File: src/rtl/debounce_bank.sv
// Multi-channel switch debouncer: synchroniser, stability counter, clean level and rise/fall pulses.
// Define DEBOUNCE_LONG_PRESS_EN to add per-channel long-hold detection on long_press.
module debounce_lane #(
  parameter int DELAY       = 20_000,
  parameter int SYNC_STAGES = 2,
  parameter bit INIT        = 1'b0,
  parameter int LONG_DELAY  = 1_000_000
) (
  input  logic clk,
  input  logic rst,
  input  logic noisy,
  output logic clean,
  output logic rise,
  output logic fall,
  output logic long_press,
  output logic event_d
);
  localparam int CW = $clog2(DELAY + 1);
  localparam logic [CW-1:0] DMAX = CW'(DELAY);

  logic [SYNC_STAGES-1:0] sync_q, sync_d;
  logic          prev_q, prev_d, clean_q, clean_d;
  logic          rise_q, rise_d, fall_q, fall_d;
  logic [CW-1:0] cnt_q, cnt_d;
  logic          s, long_d;

  assign s = sync_q[SYNC_STAGES-1];

  always_comb begin
    sync_d  = {sync_q[SYNC_STAGES-2:0], noisy};
    prev_d  = prev_q;
    cnt_d   = cnt_q;
    clean_d = clean_q;
    if (s != prev_q) begin
      prev_d = s;
      cnt_d  = '0;
    end else if (cnt_q < DMAX) begin
      cnt_d = cnt_q + 1'b1;
    end else begin
      clean_d = prev_q;
    end
    // Pulses coincide with the cycle clean actually changes, so a change of s
    // in the same edge as saturation cannot produce an orphan pulse.
    rise_d = clean_d & ~clean_q;
    fall_d = ~clean_d & clean_q;
  end

  always_ff @(posedge clk or posedge rst) begin
    if (rst) begin
      sync_q  <= {SYNC_STAGES{INIT}};
      prev_q  <= INIT;
      clean_q <= INIT;
      cnt_q   <= '0;
      rise_q  <= 1'b0;
      fall_q  <= 1'b0;
    end else begin
      sync_q  <= sync_d;
      prev_q  <= prev_d;
      clean_q <= clean_d;
      cnt_q   <= cnt_d;
      rise_q  <= rise_d;
      fall_q  <= fall_d;
    end
  end

`ifdef DEBOUNCE_LONG_PRESS_EN
  localparam int HW = $clog2(LONG_DELAY + 1);
  localparam logic [HW-1:0] LMAX = HW'(LONG_DELAY);

  logic [HW-1:0] hold_q, hold_d;
  logic          long_q;

  // Counter sits at 0 while clean is low, so it is 0 in the rise cycle and
  // reaches LONG_DELAY exactly LONG_DELAY edges after rise.
  always_comb begin
    hold_d = hold_q;
    if (!clean_q)          hold_d = '0;
    else if (hold_q < LMAX) hold_d = hold_q + 1'b1;
    long_d = clean_q && (hold_q == LMAX - 1'b1);
  end

  always_ff @(posedge clk or posedge rst) begin
    if (rst) begin
      hold_q <= '0;
      long_q <= 1'b0;
    end else begin
      hold_q <= hold_d;
      long_q <= long_d;
    end
  end

  assign long_press = long_q;
`else
  assign long_d     = 1'b0;
  assign long_press = 1'b0;
`endif

  assign clean   = clean_q;
  assign rise    = rise_q;
  assign fall    = fall_q;
  assign event_d = rise_d | fall_d | long_d;
endmodule

module debounce_bank #(
  parameter int CHANNELS    = 4,
  parameter int DELAY       = 20_000,
  parameter int SYNC_STAGES = 2,
  parameter bit INIT        = 1'b0,
  parameter int LONG_DELAY  = 1_000_000
) (
  input  logic                clk,
  input  logic                rst,
  input  logic [CHANNELS-1:0] noisy,
  output logic [CHANNELS-1:0] clean,
  output logic [CHANNELS-1:0] rise,
  output logic [CHANNELS-1:0] fall,
  output logic                any_event,
  output logic [CHANNELS-1:0] long_press
);
  logic [CHANNELS-1:0] event_d;
  logic                any_event_q, any_event_d;

  for (genvar i = 0; i < CHANNELS; i++) begin : g_lane
    debounce_lane #(
      .DELAY(DELAY), .SYNC_STAGES(SYNC_STAGES), .INIT(INIT), .LONG_DELAY(LONG_DELAY)
    ) u_lane (
      .clk(clk), .rst(rst), .noisy(noisy[i]),
      .clean(clean[i]), .rise(rise[i]), .fall(fall[i]),
      .long_press(long_press[i]), .event_d(event_d[i])
    );
  end

  always_comb any_event_d = |event_d;

  always_ff @(posedge clk or posedge rst) begin
    if (rst) any_event_q <= 1'b0;
    else     any_event_q <= any_event_d;
  end

  assign any_event = any_event_q;
endmodule

File: config.mk
export PLATFORM = asap7
export DESIGN_NAME = debounce_bank
export DESIGN_NICKNAME = d
export VERILOG_FILES = /design/src/rtl/debounce_bank.sv
export SDC_FILE = /design/constraint.sdc
export NUM_CORES = 1
export LEC_CHECK = 0
export BUFFER_PORTS_ARGS = -buffer_cell BUFx4_ASAP7_75t_R
export CORE_ASPECT_RATIO = 1.75
export CORE_UTILIZATION = 40
export CORNER = TC
export CTS_BUF_LIST = BUFx4_ASAP7_75t_R BUFx8_ASAP7_75t_R
export CTS_CLUSTER_DIAMETER = 20
export DETAILED_ROUTE_END_ITERATION = 10
export SLEW_MARGIN = 20
export SYNTH_ARGS = -nofsm -noshare
export SYNTH_HDL_FRONTEND = slang
export SYNTH_SLANG_ARGS = --single-unit
File: constraint.sdc
# times in ps, capacitances in fF
create_clock -name clk -period 320 [get_ports clk]
set_input_delay 64 -clock clk [delete_from_list [all_inputs] [get_ports clk]]
set_output_delay 64 -clock clk [all_outputs]
set_load 2 [all_outputs]
==> results.cfg, run 1 <==
[routing]
drc = 0
top_layer = M5
antenna_left = 0
wl_m4_um = 57
drt-total-wl_um = 929
viasPerCell = 6.10
drt_iter0_drc = 141
num_vias = 3681
wl_m2_um = 335
firstDrtPassIters = 4
wl_per_cell_um = 1.54
m3_length_um = 514

[timing]
fmax_ghz = 3.34
period_share_pct = 93.5
grt_setup_unrepaired = no
finalHoldViolations = 0
drv_slew = 0
holdWs_ps = 5.43
tns_ps = 0
finClkSkew_ps = 4.94
setup_violations = 0
finalCriticalPeriod_ps = 299
slew_headroom_pct = 72.7
tightest_slew_ps = 87.2

[cts]
cts_sinks = 85
cts_buffers = 9
clock_latency_ps = 64
cts_buffer_depth = 2
cts_repair_resize_count = 0
clkTransAtPathRegs_ps = 24
htreeDepth = 3
postCtsSetupBuffers = 0
cts_hold_buf = 0
cts_root_buf = BUFx4
cts_tree = done

[floorplan]
fp.dieArea_sq_um = 207
die_h_um = 18.3
ios = 23
rows = 60
die_w_um = 11.3
core-area_sq_um = 150
initial_core_util_pct = 40.4

[logic_synthesis]
async_flop_share_pct = 100
ys_types = 29
synth-seq-cells = 85
synthFlopType = DFFASRHQNx1
yosys.area_share.adder_pct = 0
synth_comb_area_leader = simple AND/OR/NAND/NOR gates
synthXorXnorAreaFrac_pct = 5.28
avgSynthCellArea_sq_um = 0.158
yosys.area_share.simple_pct = 18.7
synth-compound-area-share_pct = 16.3
yosysWarnings = 1
synth_area_sq_um = 60.8
synth_sequential_area_ratio_pct = 53.0
synth_cells = 384

[flow_run]
drv_cap = 0

[finish]
final_cell_count_no_fill = 603
fillers = 804
multi_input_area_sq_um = 24.5
diodes = 0
drive_above_1_share_pct = 24.8
seqCellArea_sq_um = 32.2
layout_common_cells = DFFASRHQNx1 (85), TIEHIx1 (85), INVx1 (38)
synthToLayoutAreaGrowth_pct = 15.1
nets = 487

[critical_path]
crit_path_start_kind = flip-flop
cp_top_family = simple AND/OR/NAND/NOR gates
crit_buf_inv = 0
end_kind = flip-flop
path_cells = OR4x1, OR5x1, AO21x1, OAI21x1, AND3x2
arrival_ps = 346
cp.required_ps = 366
critical-path-max-stage-delay_ps = 72
critical_path.slowest_cell = DFFASRHQNx1
crit_fanout = 8
crit_type = flip-flop to flip-flop

[place]
dpl.cell_count = 590
place_hpwl_um = 660
port_buffers = 18
place_congestion = 0.523

[run_status]
status = complete, no violations

[global_route]
grt_pass1_wl_um = 1560
grt_overflow = 0
grt_max_degree = 68
track_usage_pct = 5.77
grt_pass1_vias = 3412

[worst_hold_path]
hold_class = primary input to flip-flop

[power]
peakVddDrop_mv = 2.05
powerDensity_nw_per_um2 = 6130
p_leak_uw = 0.0475
-- synthesized netlist by cell type, types with 8 or more instances --
library cell   n  area [sq um]
AND3x1        26          2.27
OR3x1         20          1.75
BUFx2         23          1.68
OA211x2       17          1.98
OAI21x1       32          3.73
AND2x2        18          1.57
NAND2x1       12          1.05
XOR2x2        12          1.92
DFFASRHQNx1   85          32.2
OR4x1          9         0.919
INVx1         39          1.71
XNOR2x2        8          1.28
OR2x2         11         0.962
AOI21x1       11          1.28
AO21x1        21          1.84
-- kinds of logic after synthesis --
family | after synthesis
simple gates | 120
buf+inv | 67
flops | 85
compound gates | 90
xor+xnor | 20
other cells | 2
-- area by class of cell --
class                           instances  share of cell area [%]
Inverter                               39                    2.46
Tie cell                               89                    5.57
Sequential cell                        85                    46.1
Timing Repair Buffer                   27                    3.92
Clock buffer                           11                    1.71
Clock inverter                          2                   0.209
Tap cell                              120                    5.00
Multi-Input combinational cell        230                    35.1
-- per-stage QoR --
step | utilization [%] | area (sq um) | power (uW) | setup slack (ps)
detailed placement | 45.6 | 68.6 | 267 | 23.2
finish | 46.5 | 69.9 | 429 | 20.7
global placement | 45.6 | 68.6 | 267 | 27.5
global route | 46.5 | 69.9 | 446 | 10.1
floorplan | - | 64.6 | 260 | 33.1
CTS | 46.5 | 69.9 | 434 | 20.6
-- metal layers --
metal  vias up  global-route usage, %
M1        1396                      -
M2        2134                   12.0
M3         131                   12.4
M4          20                   1.93
M5           0                   1.76
M6           0                      0
M7           -                      0
-- power by group --
part	switching (uW)	internal, uW	total [uW]
logic	33.9	20.7	54.6
registers	9.07	198	207
clock network	98.3	68.9	167
total	141	287	429
-- flip-flops by register name (all words and copies together) (netlist names) --
name	flops
g_lane.u_lane.prev_q	4
g_lane.u_lane.clean	4
g_lane.u_lane.rise	4
any_event	1
g_lane.u_lane.cnt_q	60
g_lane.u_lane.fall	4
g_lane.u_lane.sync_q	8
-- worst paths after layout --
path                                             from                    endpoint  slack, ps  depth (start not counted)
max                         g_lane[2].u_lane.cnt_q[2]  g_lane[2].u_lane.cnt_q[10]         21                          5
min reg2reg                g_lane[2].u_lane.sync_q[0]  g_lane[2].u_lane.sync_q[1]         46                          1
max in group asynchronous                         rst   g_lane[3].u_lane.cnt_q[4]        202                          3
min in group asynchronous                         rst  g_lane[0].u_lane.cnt_q[12]         20                          2
min                                          noisy[3]  g_lane[3].u_lane.sync_q[0]          5                          1
max reg2reg                 g_lane[2].u_lane.cnt_q[2]  g_lane[2].u_lane.cnt_q[10]         21                          5
Power figures use the tool's default switching activity.
==> run 2, diff against run 1 <==
Settings changed: RECOVER_POWER set to 25.
==> run 2 against run 1 <==
Clock power about the same. Register-to-register slack about the same. Flip-flop and latch count unchanged. Worst setup slack about the same. Wire length decreased by 0.11%. Total power decreased by 0.13%. Die area unchanged. Clock skew about the same. Non-clock buffer count unchanged. Clock-buffer cell count unchanged. Critical path type unchanged.
==> results.cfg, run 2 (same netlist as run 1, synthesis figures left out) <==
[run_status]
status = complete, no violations

[routing]
wl_per_cell_um = 1.54
drt-total-wl_um = 928
viasPerCell = 6.10
drc = 0
drt_iter0_drc = 141
firstDrtPassIters = 4
num_vias = 3680
antenna_left = 0

[cts]
cts_root_buf = BUFx4
postCtsSetupBuffers = 0
htreeDepth = 3
cts_sinks = 85
cts_tree = done
cts_buffer_depth = 2
cts_repair_resize_count = 0
cts_buffers = 9
cts_hold_buf = 0
clock_latency_ps = 64
clkTransAtPathRegs_ps = 24

[floorplan]
rows = 60
ios = 23
die_h_um = 18.3
core-area_sq_um = 150
initial_core_util_pct = 40.4
fp.dieArea_sq_um = 207
die_w_um = 11.3

[critical_path]
regToRegSetupSlack_ps = 21
end_kind = flip-flop
arrival_ps = 346
r2r_cells = 5
cp-startpoint = g_lane[2].u_lane.cnt_q[2]
crit_type = flip-flop to flip-flop
r2r_start = g_lane[2].u_lane.cnt_q[2]
crit_path_start_kind = flip-flop
critical-path-max-stage-delay_ps = 72
cp.required_ps = 366
crit_fanout = 8
cp-endpoint = g_lane[2].u_lane.cnt_q[10]
cp_top_family = simple AND/OR/NAND/NOR gates
critical_path.slowest_cell = DFFASRHQNx1
crit_buf_inv = 0
regToRegEndpoint = g_lane[2].u_lane.cnt_q[10]
crit_cells = 5
path_cells = OR4x1, OR5x1, AO21x1, OAI21x1, AND3x2

[timing]
slew_headroom_pct = 7.35
finalHoldViolations = 0
grt_setup_unrepaired = no
tightest_slew_ps = 296
setup_violations = 0
drv_slew = 0
finalCriticalPeriod_ps = 299
finClkSkew_ps = 4.94
tns_ps = 0
period_share_pct = 93.5
fmax_ghz = 3.34

[place]
dpl_cell_area_sq_um = 68.6
dpl.cell_count = 590
port_buffers = 18
place_congestion = 0.523
place_hpwl_um = 660

[finish]
design_area_sq_um = 69.8
largest_reg_flops = 60
diodes = 0
synthToLayoutAreaGrowth_pct = 14.9
layout_common_cells = DFFASRHQNx1 (85), TIEHIx1 (85), INVx1 (39)
top_register = g_lane.u_lane.cnt_q
largest_registers = g_lane.u_lane.cnt_q: 60 flops, g_lane.u_lane.sync_q: 8 flops
drive_above_1_share_pct = 24.6
final_cell_count_no_fill = 603
fillers = 804
nets = 487

[flow_run]
drv_cap = 0

[global_route]
grt_pass1_vias = 3412
grt_pass1_wl_um = 1560
track_usage_pct = 5.77
grt_overflow = 0
grt_max_degree = 68

[worst_hold_path]
hold_class = primary input to flip-flop
hold_depth = 1

[power]
powerDensity_nw_per_um2 = 6130
peakVddDrop_mv = 2.05
p_leak_uw = 0.0472
[run 2: changes by cell type in the layout (fill, tap and decap cells not counted)]
cell / change
INVx2: -1
BUFx10: -1
INVx1: +1
BUFx2: +1
[run 2: area by class of cell]
cell class / count / area [sq um] / area share [%]
Inverter: 39 / 1.71 / 2.44
Clock buffer: 11 / 1.20 / 1.71
Tie cell: 89 / 3.89 / 5.58
Tap cell: 120 / 3.50 / 5.01
Timing Repair Buffer: 27 / 2.61 / 3.74
Sequential cell: 85 / 32.2 / 46.2
Clock inverter: 2 / 0.146 / 0.209
Multi-Input combinational cell: 230 / 24.5 / 35.1
[run 2: how the worst min path moves through the flow]
stage / start / end / slack, ps
2_1_floorplan: g_lane[0].u_lane.sync_q[0] / g_lane[0].u_lane.sync_q[1] / 47
5_1_grt: noisy[3] / g_lane[3].u_lane.sync_q[0] / 0.5
6_report: noisy[3] / g_lane[3].u_lane.sync_q[0] / 5
4_1_cts: noisy[3] / g_lane[3].u_lane.sync_q[0] / 4
3_5_place_dp: g_lane[2].u_lane.sync_q[0] / g_lane[2].u_lane.sync_q[1] / 47
3_3_place_gp: g_lane[2].u_lane.sync_q[0] / g_lane[2].u_lane.sync_q[1] / 47
[run 2: per-stage QoR]
step / hold slack, ps / utilization [%] / power [uW] / setup WS, ps
after floorplan: 46.6 / - / 260 / 33.1
after global placement: 46.9 / 45.6 / 267 / 27.5
after detailed placement: 47.2 / 45.6 / 267 / 23.2
after CTS: 3.52 / 46.5 / 434 / 20.6
after global routing: 0.524 / 46.4 / 445 / 10.1
final: 5.43 / 46.4 / 428 / 20.7
[run 2: layer usage]
layer,GRT usage [%],routed length [um],up-vias
M1,-,-,1396
M2,12.0,334,2133
M3,12.4,514,131
M4,1.93,58,20
M5,1.76,21,0
M6,0,0,0
M7,0,0,-
[run 2: worst reg2reg max path, delay by kind of cell (launching register included)]
family / cells / stage delay [ps]
and+or+nand+nor: 3 / 138
AOI/OAI and AO/OA: 2 / 73
DFF: 1 / 72
[run 2: power breakdown]
group / leakage (uW) / switching, uW / internal, uW / total [uW]
logic: 0.0330 / 33.8 / 20.2 / 54.0
registers: 0.0126 / 9.07 / 198 / 207
clock network: 0.00159 / 98.3 / 68.9 / 167
==> run 3, diff against run 2 <==
Settings changed: CORE_MARGIN set to 1.2.
==> run 3 against run 2 <==
Clock-buffer cell count stayed put. Register-to-register slack barely moved. Worst setup slack worse by 0.86 ps. Clock power up 11%. Sequential share of layout area is 0.54 points lower. Utilization rose by 1.6 points. Total power grew 4.4%. Flip-flop and latch count did not move. Clock skew is 0.57 ps higher. Maximum frequency is 0.28% lower. Worst hold slack better by 14 ps. Wire length up 1.8%. Critical endpoint is now g_lane[2].u_lane.cnt_q[13]. Largest power group unchanged.
==> results.cfg, run 3 (same netlist as run 1, synthesis figures left out) <==
[critical_path]
cp_top_family = simple AND/OR/NAND/NOR gates
critical-path-max-stage-delay_ps = 74
worst_path_most_repeated_cell = OR4x1
end_kind = flip-flop
cp.required_ps = 368
crit_buf_inv = 0
crit_path_start_kind = flip-flop
crit_fanout = 4
arrival_ps = 348
r2r_cells = 5
crit_cells = 5
crit_type = flip-flop to flip-flop
critical_path.slowest_cell = DFFASRHQNx1
path_cells = OR4x1, OR5x1, OR4x1, XOR2x2, AND2x2

[routing]
drt_iter0_drc = 94
viasPerCell = 6.02
wl_m4_um = 51
m3_length_um = 535
num_vias = 3676
firstDrtPassIters = 4
wl_per_cell_um = 1.55
drt-total-wl_um = 945
antenna_left = 0
wl_m2_um = 331
drc = 0

[timing]
finalCriticalPeriod_ps = 300
finClkSkew_ps = 5.51
tns_ps = 0
setup_violations = 0
tightest_slew_ps = 232
slew_headroom_pct = 27.6
period_share_pct = 93.8
finalHoldViolations = 0
worst_slack_ps = 19.9
drv_slew = 0
fmax_ghz = 3.33
grt_setup_unrepaired = no

[cts]
htreeDepth = 3
clkTransAtPathRegs_ps = 27
cts_root_buf = BUFx4
cts_tree = done
cts_buffer_depth = 2
cts_hold_buf = 0
clock_latency_ps = 66
cts_sinks = 85
cts_repair_resize_count = 0
postCtsSetupBuffers = 0
cts_buffers = 9

[finish]
largest_registers = g_lane.u_lane.cnt_q: 60 flops, g_lane.u_lane.sync_q: 8 flops
nets = 494
largest_reg_flops = 60
drive_above_1_share_pct = 26.2
diodes = 0
synthToLayoutAreaGrowth_pct = 16.2
top_register = g_lane.u_lane.cnt_q
layout_common_cells = DFFASRHQNx1 (85), TIEHIx1 (85), INVx1 (39)
fillers = 784

[place]
pre_cts_ws_ps = 20.6
port_buffers = 18
place_congestion = 0.548
place_hpwl_um = 694

[floorplan]
initial_core_util_pct = 41.3
die_w_um = 11.7
die_h_um = 18.7
ios = 23
rows = 59
fp.dieArea_sq_um = 219
core-area_sq_um = 147

[global_route]
grt_pass1_wl_um = 1610
track_usage_pct = 5.55
grt_max_degree = 36
grt-busiest-layer = M3
grt_pass1_vias = 3557
grt_util_m2_pct = 10.5
m3_usage_pct = 12.7
grt_overflow = 0
gr-usage-m4_pct = 1.78

[power]
p_leak_uw = 0.0484
powerDensity_nw_per_um2 = 6330
peakVddDrop_mv = 1.75

[flow_run]
drv_cap = 0

[run_status]
status = complete, no violations

[worst_hold_path]
hold_class = primary input to flip-flop
hold_depth = 2
run 3: layer usage:
metal | vias to the layer above | part of all wire, %
M3 | 114 | 57
M5 | 0 | 2.8
M1 | 1413 | -
M7 | - | 0
M6 | 0 | 0
M2 | 2122 | 35
M4 | 27 | 5.4
run 3: final cells by class:
| class | instances | area (sq um) | share of cell area (%) |
|---|---|---|---|
| inverter | 39 | 1.71 | 2.42 |
| clock buffer | 11 | 1.20 | 1.69 |
| multi-input combinational | 230 | 24.5 | 34.7 |
| clock inverter | 5 | 0.423 | 0.599 |
| timing repair buffer | 34 | 3.22 | 4.56 |
| tie | 89 | 3.89 | 5.51 |
| sequential | 85 | 32.2 | 45.6 |
| tap | 118 | 3.44 | 4.87 |
run 3: final timing paths:
check                                      startpoint                          to  slack [ps]
max                         g_lane[2].u_lane.cnt_q[2]  g_lane[2].u_lane.cnt_q[13]          20
max in group asynchronous                         rst   g_lane[3].u_lane.cnt_q[1]         104
min reg2reg                g_lane[2].u_lane.sync_q[0]  g_lane[2].u_lane.sync_q[1]          43
min in group asynchronous                         rst  g_lane[0].u_lane.sync_q[0]          58
max reg2reg                 g_lane[2].u_lane.cnt_q[2]  g_lane[2].u_lane.cnt_q[13]          20
min                                          noisy[0]  g_lane[0].u_lane.sync_q[0]          20
run 3: through the flow:
step | hold slack, ps | area (sq um) | total power, uW | utilization [%] | instances
after floorplan | 46.6 | 64.6 | 260 | - | 471
after global placement | 46.8 | 68.8 | 267 | 46.8 | 591
after detailed placement | 47.6 | 68.8 | 268 | 46.8 | 591
after CTS | 1.41 | 70.4 | 451 | 47.9 | 607
after global routing | 15.0 | 70.6 | 466 | 48.0 | 611
final | 19.8 | 70.6 | 447 | 48.0 | 611
run 3: worst register-to-register path: stages, from the launching register on:
cell	delay, ps
DFFASRHQNx1	74
OR4x1	49
OR5x1	59
OR4x1	46
XOR2x2	36
AND2x2	19
run 3: power breakdown:
group,internal (uW),switching (uW)
Clock,73.9,111
Combinational,21.3,34.1
Sequential,197,9.00
